### src/rtl/pktunit_axis_joiner.sv
// pktunit_axis_joiner: joins the pktunit data / flags / eop channels into a
// registered AXI4-Stream master behind a 2-entry skid buffer. It also keeps
// packet/byte statistics and raises a sticky protocol-error flag.
// Optional feature macro: PKTUNIT_DROP_ERR_EN drops packets whose SOP flags
// carry rx error (bit0) and counts them on drop_cnt.
module pktunit_axis_joiner #(
  parameter int unsigned DATA_BYTES = 8,
  parameter int unsigned CNT_W      = 32
) (
  input  logic                    clk,
  input  logic                    rst_n,
  input  logic [DATA_BYTES*8-1:0] data_d,
  input  logic                    data_v,
  output logic                    data_r,
  input  logic [7:0]              flags_d,
  input  logic                    flags_v,
  output logic                    flags_r,
  input  logic [7:0]              eop_d,
  input  logic                    eop_v,
  output logic                    eop_r,
  output logic [DATA_BYTES*8-1:0] m_tdata,
  output logic [DATA_BYTES-1:0]   m_tkeep,
  output logic                    m_tlast,
  output logic [7:0]              m_tuser,
  output logic                    m_tvalid,
  input  logic                    m_tready,
  output logic [CNT_W-1:0]        pkt_cnt,
  output logic [CNT_W-1:0]        byte_cnt,
`ifdef PKTUNIT_DROP_ERR_EN
  output logic [CNT_W-1:0]        drop_cnt,
`endif
  output logic                    proto_err
);

  localparam int unsigned DATA_W = DATA_BYTES * 8;
  localparam logic [7:0]  DB8    = 8'(DATA_BYTES);
`ifdef PKTUNIT_DROP_ERR_EN
  localparam bit DROP_EN = 1'b1;
`else
  localparam bit DROP_EN = 1'b0;
`endif

  typedef enum logic [1:0] {
    ST_SOP  = 2'd0,
    ST_MID  = 2'd1,
    ST_DROP = 2'd2
  } state_e;

  state_e state_q, state_d;
  logic [7:0] tuser_q, tuser_d;

  logic                  join_c, push_c, pop_c, space_c;
  logic                  last_c, eop_big_c;
  logic [7:0]            eop_eff_c;
  logic [DATA_BYTES-1:0] keep_c;
  logic [7:0]            user_c;
  logic [CNT_W-1:0]      pop_bytes_c;

  logic                  out_v_q, skid_v_q;
  logic [DATA_W-1:0]     out_data_q, skid_data_q;
  logic [DATA_BYTES-1:0] out_keep_q, skid_keep_q;
  logic                  out_last_q, skid_last_q;
  logic [7:0]            out_user_q, skid_user_q;

  logic [CNT_W-1:0]      pkt_cnt_q, byte_cnt_q;
  logic                  proto_err_q;

  // Output handshake and skid space (space counts this cycle's pop)
  assign pop_c   = out_v_q & m_tready;
  assign space_c = ~skid_v_q | pop_c;

  // Decode eop into tlast / tkeep, clamping oversize counts to a full beat
  always_comb begin
    keep_c    = '0;
    last_c    = (eop_d != 8'd0);
    eop_big_c = (eop_d > DB8);
    eop_eff_c = eop_big_c ? DB8 : eop_d;
    for (int i = 0; i < DATA_BYTES; i++) begin
      keep_c[i] = ~last_c | (8'(i) < eop_eff_c);
    end
  end

  // Join FSM: next state, join decision and flags ready
  always_comb begin
    state_d = state_q;
    tuser_d = tuser_q;
    user_c  = tuser_q;
    join_c  = 1'b0;
    push_c  = 1'b0;
    flags_r = 1'b0;
    case (state_q)
      ST_SOP: begin
        user_c = flags_d;
        if (rst_n && data_v && eop_v && flags_v &&
            (space_c || (DROP_EN && flags_d[0]))) begin
          join_c  = 1'b1;
          flags_r = 1'b1;
          tuser_d = flags_d;
          if (DROP_EN && flags_d[0]) begin
            state_d = last_c ? ST_SOP : ST_DROP;
          end else begin
            push_c  = 1'b1;
            state_d = last_c ? ST_SOP : ST_MID;
          end
        end
      end
      ST_MID: begin
        if (rst_n && data_v && eop_v && space_c) begin
          join_c = 1'b1;
          push_c = 1'b1;
          if (last_c) state_d = ST_SOP;
        end
      end
      ST_DROP: begin
        if (rst_n && data_v && eop_v) begin
          join_c = 1'b1;
          if (last_c) state_d = ST_SOP;
        end
      end
      default: state_d = ST_SOP;
    endcase
  end

  assign data_r = join_c;
  assign eop_r  = join_c;

  // FSM state and per-packet tuser holding register
  always_ff @(posedge clk or negedge rst_n) begin
    if (!rst_n) begin
      state_q <= ST_SOP;
      tuser_q <= '0;
    end else begin
      state_q <= state_d;
      tuser_q <= tuser_d;
    end
  end

  // Two-entry output buffer: out_* drives the bus, skid_* catches one extra beat
  always_ff @(posedge clk or negedge rst_n) begin
    if (!rst_n) begin
      out_v_q     <= 1'b0;
      out_data_q  <= '0;
      out_keep_q  <= '0;
      out_last_q  <= 1'b0;
      out_user_q  <= '0;
      skid_v_q    <= 1'b0;
      skid_data_q <= '0;
      skid_keep_q <= '0;
      skid_last_q <= 1'b0;
      skid_user_q <= '0;
    end else if (out_v_q) begin
      if (pop_c) begin
        if (skid_v_q) begin
          out_data_q <= skid_data_q;
          out_keep_q <= skid_keep_q;
          out_last_q <= skid_last_q;
          out_user_q <= skid_user_q;
          skid_v_q   <= push_c;
          if (push_c) begin
            skid_data_q <= data_d;
            skid_keep_q <= keep_c;
            skid_last_q <= last_c;
            skid_user_q <= user_c;
          end
        end else if (push_c) begin
          out_data_q <= data_d;
          out_keep_q <= keep_c;
          out_last_q <= last_c;
          out_user_q <= user_c;
        end else begin
          out_v_q <= 1'b0;
        end
      end else if (push_c) begin
        skid_v_q    <= 1'b1;
        skid_data_q <= data_d;
        skid_keep_q <= keep_c;
        skid_last_q <= last_c;
        skid_user_q <= user_c;
      end
    end else if (push_c) begin
      out_v_q    <= 1'b1;
      out_data_q <= data_d;
      out_keep_q <= keep_c;
      out_last_q <= last_c;
      out_user_q <= user_c;
    end
  end

  // Number of valid bytes in the beat leaving this cycle
  always_comb begin
    pop_bytes_c = '0;
    for (int i = 0; i < DATA_BYTES; i++) begin
      pop_bytes_c = pop_bytes_c + CNT_W'(out_keep_q[i]);
    end
  end

  // Statistics on output handshakes and sticky protocol error on joins
  always_ff @(posedge clk or negedge rst_n) begin
    if (!rst_n) begin
      pkt_cnt_q   <= '0;
      byte_cnt_q  <= '0;
      proto_err_q <= 1'b0;
    end else begin
      if (pop_c) begin
        pkt_cnt_q  <= pkt_cnt_q + CNT_W'(out_last_q);
        byte_cnt_q <= byte_cnt_q + pop_bytes_c;
      end
      if (join_c && eop_big_c) proto_err_q <= 1'b1;
    end
  end

`ifdef PKTUNIT_DROP_ERR_EN
  logic [CNT_W-1:0] drop_cnt_q;
  logic             drop_inc_c;

  assign drop_inc_c = join_c && last_c &&
                      ((state_q == ST_DROP) || ((state_q == ST_SOP) && flags_d[0]));

  // Dropped packets counted on their last consumed beat
  always_ff @(posedge clk or negedge rst_n) begin
    if (!rst_n) begin
      drop_cnt_q <= '0;
    end else if (drop_inc_c) begin
      drop_cnt_q <= drop_cnt_q + CNT_W'(1);
    end
  end

  assign drop_cnt = drop_cnt_q;
`endif

  assign m_tvalid  = out_v_q;
  assign m_tdata   = out_data_q;
  assign m_tkeep   = out_keep_q;
  assign m_tlast   = out_last_q;
  assign m_tuser   = out_user_q;
  assign pkt_cnt   = pkt_cnt_q;
  assign byte_cnt  = byte_cnt_q;
  assign proto_err = proto_err_q;

endmodule

### config.mk
export PLATFORM = ihp-sg13g2
export DESIGN_NAME = pktunit_axis_joiner
export DESIGN_NICKNAME = d
export VERILOG_FILES = /design/src/rtl/pktunit_axis_joiner.sv
export SDC_FILE = /design/constraint.sdc
export NUM_CORES = 1
export LEC_CHECK = 0
export BUFFER_PORTS_ARGS = -buffer_cell sg13g2_buf_2
export CAP_MARGIN = 20
export CORE_AREA = 20 20 239 242
export CTS_CLUSTER_SIZE = 5
export DETAILED_ROUTE_END_ITERATION = 10
export DIE_AREA = 0 0 259 262
export PLACE_DENSITY = 0.64
export SYNTH_ARGS = -nofsm -noshare
export SYNTH_HDL_FRONTEND = slang
export SYNTH_SLANG_ARGS = --single-unit
### constraint.sdc
create_clock -name clk -period 2.63 [get_ports clk]
set_clock_uncertainty 0.05 [all_clocks]
set_input_delay 0.526 -clock clk [delete_from_list [all_inputs] [get_ports clk]]
set_output_delay 0.526 -clock clk [all_outputs]
set_load 0.01 [all_outputs]
==> results of run 1 <==
## Yosys cell counts, types with 21 or more instances
library cell	count	area share, %
a21oi_1	21	0.96
xor2_1	25	1.8
buf_1	80	2.9
mux2_1	81	7.4
dfrbpq_1	238	59
nand2_1	122	4.4
nand3_1	21	0.96
nor2_1	25	0.91
xnor2_1	50	3.6
o21ai_1	93	4.2
inv_1	30	0.82
and2_1	94	4.3
a22oi_1	80	4.4
## area by class of cell
| type | instances | area (um2) |
|---|---|---|
| Fill cell | 2629 | 23100 |
| Sequential cell | 238 | 11700 |
| Multi-Input combinational cell | 691 | 7470 |
| Timing Repair Buffer | 369 | 3130 |
| Clock buffer | 57 | 2390 |
| Inverter | 30 | 163 |
| Clock inverter | 1 | 7.26 |
## routing by layer
layer	global-route usage [%]	share of wire, %	up-vias
Metal1	-	-	4463
Metal2	18.6	52	3846
Metal3	13.3	47	107
Metal4	0.0316	1.4	3
Metal5	0	0.072	-
## state kept, by name, indices dropped and copies added (netlist names), 8 cells and up
| register | flops |
|---|---|
| tuser_q | 8 |
| byte_cnt | 32 |
| m_tkeep | 8 |
| skid_data_q | 64 |
| m_tuser | 8 |
| m_tdata | 64 |
| skid_user_q | 8 |
| pkt_cnt | 32 |
| skid_keep_q | 8 |
## cells by family (layout without fill, tap and decap cells)
| kind of cell | count (synthesis) | count (layout) | synth area share (%) |
|---|---|---|---|
| xor+xnor | 75 | 75 | 5.46 |
| flops | 238 | 238 | 58.5 |
| buf+inv | 112 | 457 | 4.03 |
| compound gates | 209 | 209 | 10.5 |
| simple gates | 326 | 326 | 14.1 |
| mux | 81 | 81 | 7.37 |
## report_power, final
part | total (mW) | switching [mW] | internal (mW)
Sequential | 5.72 | 0.206 | 5.52
Clock | 4.12 | 1.24 | 2.88
Combinational | 0.963 | 0.478 | 0.485
Total | 10.8 | 1.92 | 8.89
## critical path, stage by stage, from the launching register on
cell,delay (ns)
dfrbpq_1,0.20
buf_1,0.16
nand2_1,0.20
nand2_1,0.11
and4_1,0.22
nor2b_1,0.22
buf_1,0.24
buf_2,0.15
## path summary, 6_finish.rpt
check,slack [ns],cells after the start,end,from
max,0.24,7,data_r,m_tvalid
min,0.23,1,pkt_cnt[31],pkt_cnt[31]
max reg2reg,0.40,10,byte_cnt[20],m_tkeep[3]
min reg2reg,0.23,1,pkt_cnt[31],pkt_cnt[31]
max in group asynchronous,0.83,6,pkt_cnt[24],rst_n
min in group asynchronous,0.39,1,m_tdata[7],rst_n
## per-stage QoR
stage	util [%]	hold slack, ns	cell area [um2]	instances	worst slack [ns]
6_report	51.8	0.225	24800	1386	0.239
5_1_grt	51.8	0.240	24800	1386	0.0381
4_1_cts	51.8	0.228	24800	1386	0.195
3_5_place_dp	46.8	0.222	22400	1328	0.113
3_3_place_gp	46.8	0.219	22400	1328	0.152
2_1_floorplan	-	0.213	19900	1041	0.311
==> flow_summary.ini, run 1 <==
[logic_synthesis]
ys_ff_latch = 238
syn_area_um2 = 19900
synthCells = 1041
yosys_warnings = 1
synthDistinctLibCells = 31
synth_seq_area_share_pct = 58.5
avgSynthCellArea_um2 = 19.1
synth_nets = 1127
synthFlopType = dfrbpq_1

[grt]
grt_pass1_vias = 8898
grt_max_degree = 9
grt.overflow.total = 0
grt_use_total_pct = 7.85
grt_pass1_wl_mm = 62.7
antenna_found_initial = 0

[floorplanning]
die_x_um = 259
core-area_um2 = 47900
design.die.area_um2 = 67900
die_h_um = 262
initial_core_util_pct = 41.6
num_rows = 58
tap_cells = 0
io_pins = 236

[run]
cap_violations = 0

[drt]
wl_per_cell_um = 29.9
viasPerCell = 6.07
ant_nets = 0
dr.pass1.iters = 5
drt-metal2-wl_mm = 21.4
drt_iter0_drc = 397
vias = 8419
routed_wl_mm = 41.4
drc_errors = 0
metal4_length_um = 571
wl_metal3_mm = 19.4

[finish]
final_common_cell = buf_2
antenna_cells = 0
area_growth_pct = 24.5
final_nets = 1473
final_cell_mix = buf_2, dfrbpq_1, buf_1
layout-drive-gt1-share_pct = 21.9

[clocking]
clock_sinks = 238
htreeDepth = 3
root_buffer = buf_8
cts-buffers-inserted = 57
cts_tree = done
insertion_delay_ns = 0.31
path_clk_slew_ns = 0.02
postCtsSetupRepairBufs = 0
post_cts_resized = 0
ctsHoldBuffers = 0
cts_buffer_depth = 3

[timing]
finalHoldViolCount = 0
finalMaxSlewViolations = 0
finalSetupTns_ns = 0
slew_headroom_pct = 88.1
drv_fanout = 0
tightestPinTransition_ns = 0.299
post-route-min-period_ns = 2.39
rsz0062_at_grt = false
period_share_pct = 90.9
fmax_ghz = 0.418
setup_viol = 0

[worst_setup_path]
endpoint_kind = primary output
required_ns = 2.05
critPathMaxFanout = 7
crit_path_start_kind = register
crit_type = register to primary output
critPathArrivalTime_ns = 1.81

[placed_design]
port_buffers = 235
gp_congestion = 0.538
hpwl_mm = 32.1

[power]
p_per_area_nw_per_um2 = 436
finalPower_mw = 10.8
p_leak_nw = 1630
vdd_drop_max_mv = 7.20

[min_path]
hp-class = register to register

[run_status]
status = complete, no violations
Note: power is estimated with default switching activity, not from simulation.
==> run 2, diff against run 1 <==
PLACE_DENSITY = 0.67   (was 0.64)
clock period = 2 ns   (was 2.63 ns; I/O delays follow)
==> run 2 against run 1 <==
  * Count of clock-buffer cells in the layout is the same
  * First-iteration DRC count increased by 3.0%
  * Register-to-register slack worse by 0.28 ns
  * Sequential power is 31% higher
  * Via count increased by 2.1%
  * Wire length up 2.3%
  * Worst setup slack worse by 0.12 ns
  * Critical path type is now register to register
  * Critical endpoint is now byte_cnt[31]
==> flow_summary.ini, run 2 (same netlist as run 1, synthesis figures left out) <==
[placed_design]
dp_slack_ns = -0.0811
gp_congestion = 0.548
post_dp_cell_area_um2 = 23000
port_buffers = 235
hpwl_mm = 32.7

[grt]
grt_max_degree = 9
grt_pass1_vias = 9156
antenna_found_initial = 0
grt_use_total_pct = 7.99
grt.overflow.total = 0
grt_pass1_wl_mm = 63.7

[run_status]
status = complete, no violations

[drt]
wl_per_cell_um = 29.5
vias = 8593
ant_nets = 0
drt_iter0_drc = 409
viasPerCell = 5.99
drc_errors = 0
routed_wl_mm = 42.3
dr.pass1.iters = 4

[timing]
rsz0062_at_grt = true
finalHoldViolCount = 0
post-route-min-period_ns = 1.88
fmax_ghz = 0.531
setup_viol = 0
period_share_pct = 94.2
setup_ws_ns = 0.115
slew_headroom_pct = 86.3
tightestPinTransition_ns = 0.343
finalSetupTns_ns = 0
drv_fanout = 0
finalMaxSlewViolations = 0

[finish]
antenna_cells = 0
area_growth_pct = 28.3
nFillCells = 2626
seq_area_um2 = 11700
final_common_cell = buf_2
layout-drive-gt1-share_pct = 25.2
fin_util_pct = 53.4
final_nets = 1522
final_cell_mix = buf_2, dfrbpq_1, buf_1
final_area_um2 = 25600
multi_input_area_um2 = 7530

[worst_setup_path]
required_ns = 2.14
reg2reg_to = byte_cnt[31]
crit-reg2reg-launch = m_tkeep[1]
worst-r2r-cell-count = 11
critPathMaxFanout = 6
endpoint_kind = register
crit_type = register to register
critPathArrivalTime_ns = 2.02
ff2ff_setup_slack_ns = 0.12
crit_path_start_kind = register

[floorplanning]
design.die.area_um2 = 67900
tap_cells = 0
core-area_um2 = 47900
die_x_um = 259
num_rows = 58
die_h_um = 262
io_pins = 236
initial_core_util_pct = 41.6

[clocking]
cts_tree = done
insertion_delay_ns = 0.31
root_buffer = buf_8
clock_sinks = 238
htreeDepth = 3
cts_buffer_depth = 3
cts-buffers-inserted = 57
path_clk_slew_ns = 0.02

[run]
cap_violations = 0

[min_path]
holdPathEnd = byte_cnt[31]
min_from = byte_cnt[31]
hp-class = register to register
min_path_cells = 1

[power]
p_leak_nw = 1580
vdd_drop_max_mv = 9.63
p_per_area_nw_per_um2 = 560
-- run 2: final cells by class --
type / instances / share of cell area [%]
flip-flops and latches: 238 / 45.6
inverters: 30 / 0.638
repair buffers: 418 / 15.0
multi-input cells: 691 / 29.4
clock inverters: 1 / 0.0284
clock buffers: 57 / 9.34
-- run 2: power by group --
part | switching [mW] | internal [mW]
Sequential | 0.266 | 7.26
Clock | 1.62 | 3.79
Combinational | 0.662 | 0.721
Total | 2.55 | 11.8
-- run 2: critical path, cell delays in order, from the launching register on --
cell and delay (ns):
dfrbpq_2 0.21, xnor2_1 0.11, xnor2_1 0.13, buf_1 0.11, mux2_1 0.15, a21oi_1 0.04
a221oi_1 0.14, a22oi_1 0.14, or4_1 0.31, buf_1 0.11, nor4_2 0.13, xor2_1 0.13
-- run 2: worst max-delay path by stage --
stage | from | to | slack, ns | depth (start not counted)
floorplan | m_tready | pkt_cnt[26] | -0.16 | 10
global placement | m_tready | pkt_cnt[26] | -0.07 | 10
detailed placement | m_tready | pkt_cnt[26] | -0.08 | 10
CTS | byte_cnt[0] | byte_cnt[24] | 0.009 | 10
global route | m_tkeep[1] | byte_cnt[31] | -0.05 | 10
finish | m_tkeep[1] | byte_cnt[31] | 0.12 | 11
-- run 2: per-layer routing --
layer / GRT usage [%] / wire length (um) / vias up
Metal1: - / - / 4554
Metal2: 18.4 / 21600 / 3942
Metal3: 13.9 / 20200 / 97
Metal4: 0.0569 / 566 / 0
Metal5: 0 / 0 / -
-- run 2: repair_timing --
item / in CTS / in global routing
setup endpoints to repair: 3 / 28
setup buffers: 0 / 17
hold buffers: 0 / 0
pin swaps: 1 / 19
gates resized for setup: 2 / 14
-- run 2: per-stage QoR --
stage | hold slack (ns) | cells | total power, mW
2_1_floorplan | 0.213 | 1041 | 8.32
3_3_place_gp | 0.215 | 1360 | 8.87
3_5_place_dp | 0.220 | 1360 | 8.91
4_1_cts | 0.211 | 1418 | 14.3
5_1_grt | 0.200 | 1435 | 14.8
6_report | 0.215 | 1435 | 14.3
==> run 3, diff against run 2 <==
CORE_AREA = 18 18 237 240   (was 20 20 239 242)
DIE_AREA = 0 0 255 258   (was 0 0 259 262)
==> run 3 against run 2 <==
  * Design area shrank 0.72%
  * Hold slack better by 0.011 ns
  * Critical path depth did not move
  * Sequential share of layout area is 0.34 points higher
  * Critical endpoint is now byte_cnt[29]
  * Largest cell class unchanged
==> flow_summary.ini, run 3 (same netlist as run 1, synthesis figures left out) <==
[run_status]
status = complete, no violations

[finish]
antenna_cells = 0
final_cell_mix = buf_2, dfrbpq_1, buf_1
final_common_cell = buf_2
fin_util_pct = 53.0
final_nets = 1519
area_growth_pct = 27.4
final_area_um2 = 25400
layout-drive-gt1-share_pct = 24.6

[floorplanning]
design.die.area_um2 = 65800
initial_core_util_pct = 41.6
tap_cells = 0
num_rows = 58
die_x_um = 255
core-area_um2 = 47900
io_pins = 236
die_h_um = 258

[worst_setup_path]
endpoint_kind = register
path_cells = buf_1 -> a21o_1 -> a21oi_1 -> and2_1 -> nor4_2 -> xor2_1 -> a22oi_1 -> or4_1 -> buf_2 -> nor4_2 -> xor2_1
critPathArrivalTime_ns = 2.03
critPathMaxFanout = 6
critPathTopFamily = simple AND/OR/NAND/NOR gates
crit_path_start_kind = register
path_buf_inv = 2
slowest_stage = or4_1
crit_type = register to register
critical_path.max_stage_delay_ns = 0.29
required_ns = 2.12

[timing]
period_share_pct = 95.3
fmax_ghz = 0.525
finalMaxSlewViolations = 0
rsz0062_at_grt = true
tightestPinTransition_ns = 0.355
finalSetupTns_ns = 0
post-route-min-period_ns = 1.91
drv_fanout = 0
slew_headroom_pct = 85.8
setup_viol = 0
setup_ws_ns = 0.0936
finalHoldViolCount = 0

[clocking]
root_buffer = buf_8
cts_tree = done
insertion_delay_ns = 0.31
path_clk_slew_ns = 0.02
cts_buffer_depth = 3
clock_sinks = 238
htreeDepth = 3
cts-buffers-inserted = 57

[run]
cap_violations = 0

[placed_design]
port_buffers = 235
hpwl_mm = 31.5
gp_congestion = 0.538
post_dp_cell_area_um2 = 22800
dp_slack_ns = -0.0765

[drt]
drc_errors = 0
drt-metal2-wl_mm = 21.1
drt_iter0_drc = 380
vias = 8470
routed_wl_mm = 40.8
wl_metal3_mm = 19.2
viasPerCell = 5.91
metal4_length_um = 489
wl_per_cell_um = 28.5
ant_nets = 0
dr.pass1.iters = 4

[min_path]
hp-class = register to register

[grt]
grt_pass1_wl_mm = 62.1
grt_pass1_vias = 8893
antenna_found_initial = 0
grt_use_total_pct = 7.98
grt_max_degree = 9
grt.overflow.total = 0

[power]
finalPower_mw = 14.3
p_per_area_nw_per_um2 = 563
vdd_drop_max_mv = 12.9
p_leak_nw = 1590
==> run 3: cell type report <==
type / instances / area (um2)
sequential: 238 / 11700
fill: 2616 / 22500
multi-input combinational: 691 / 7510
clock buffer: 57 / 2390
timing repair buffer: 415 / 3660
clock inverter: 1 / 7.26
inverter: 30 / 163
==> run 3: metal layers <==
layer	vias to the layer above	global-route usage [%]	share of wire [%]
Metal5	-	0	0
Metal4	0	0	1.2
Metal3	91	13.6	47
Metal2	3823	18.9	52
Metal1	4556	-	-
==> run 3: power breakdown <==
part           switching (mW)  total [mW]  internal (mW)
sequential              0.264        7.52           7.26
combinational           0.654        1.36          0.708
clock                    1.61        5.41           3.79
total                    2.53        14.3           11.8
==> run 3: metrics by stage <==
step           hold WS (ns)  cells
2_1_floorplan         0.213   1041
3_3_place_gp          0.220   1359
3_5_place_dp          0.218   1359
4_1_cts               0.204   1417
5_1_grt               0.198   1432
6_report              0.227   1432
==> run 3: worst register-to-register path, stage by stage, from the launching register on <==
cell      delay [ns]
dfrbpq_2        0.21
buf_1           0.10
a21o_1          0.09
a21oi_1         0.07
and2_1          0.09
nor4_2          0.14
xor2_1          0.20
a22oi_1         0.13
or4_1           0.29
buf_2           0.12
nor4_2          0.14
xor2_1          0.16
==> run 3: repair_timing <==
item                                    4_1_cts  5_1_grt
hold buffers                                  0        0
setup buffers                                 0       15
resized for setup                             0       14
endpoints found under the setup margin        0       25
==> run 3: final timing paths <==
path | depth (start not counted) | to | slack (ns) | start
min reg2reg | 1 | pkt_cnt[31] | 0.23 | pkt_cnt[31]
max in group asynchronous | 6 | pkt_cnt[31] | 0.55 | rst_n
max reg2reg | 11 | byte_cnt[29] | 0.09 | m_tkeep[3]
min | 1 | pkt_cnt[31] | 0.23 | pkt_cnt[31]
min in group asynchronous | 2 | m_tdata[4] | 0.43 | rst_n
max | 11 | byte_cnt[29] | 0.09 | m_tkeep[3]
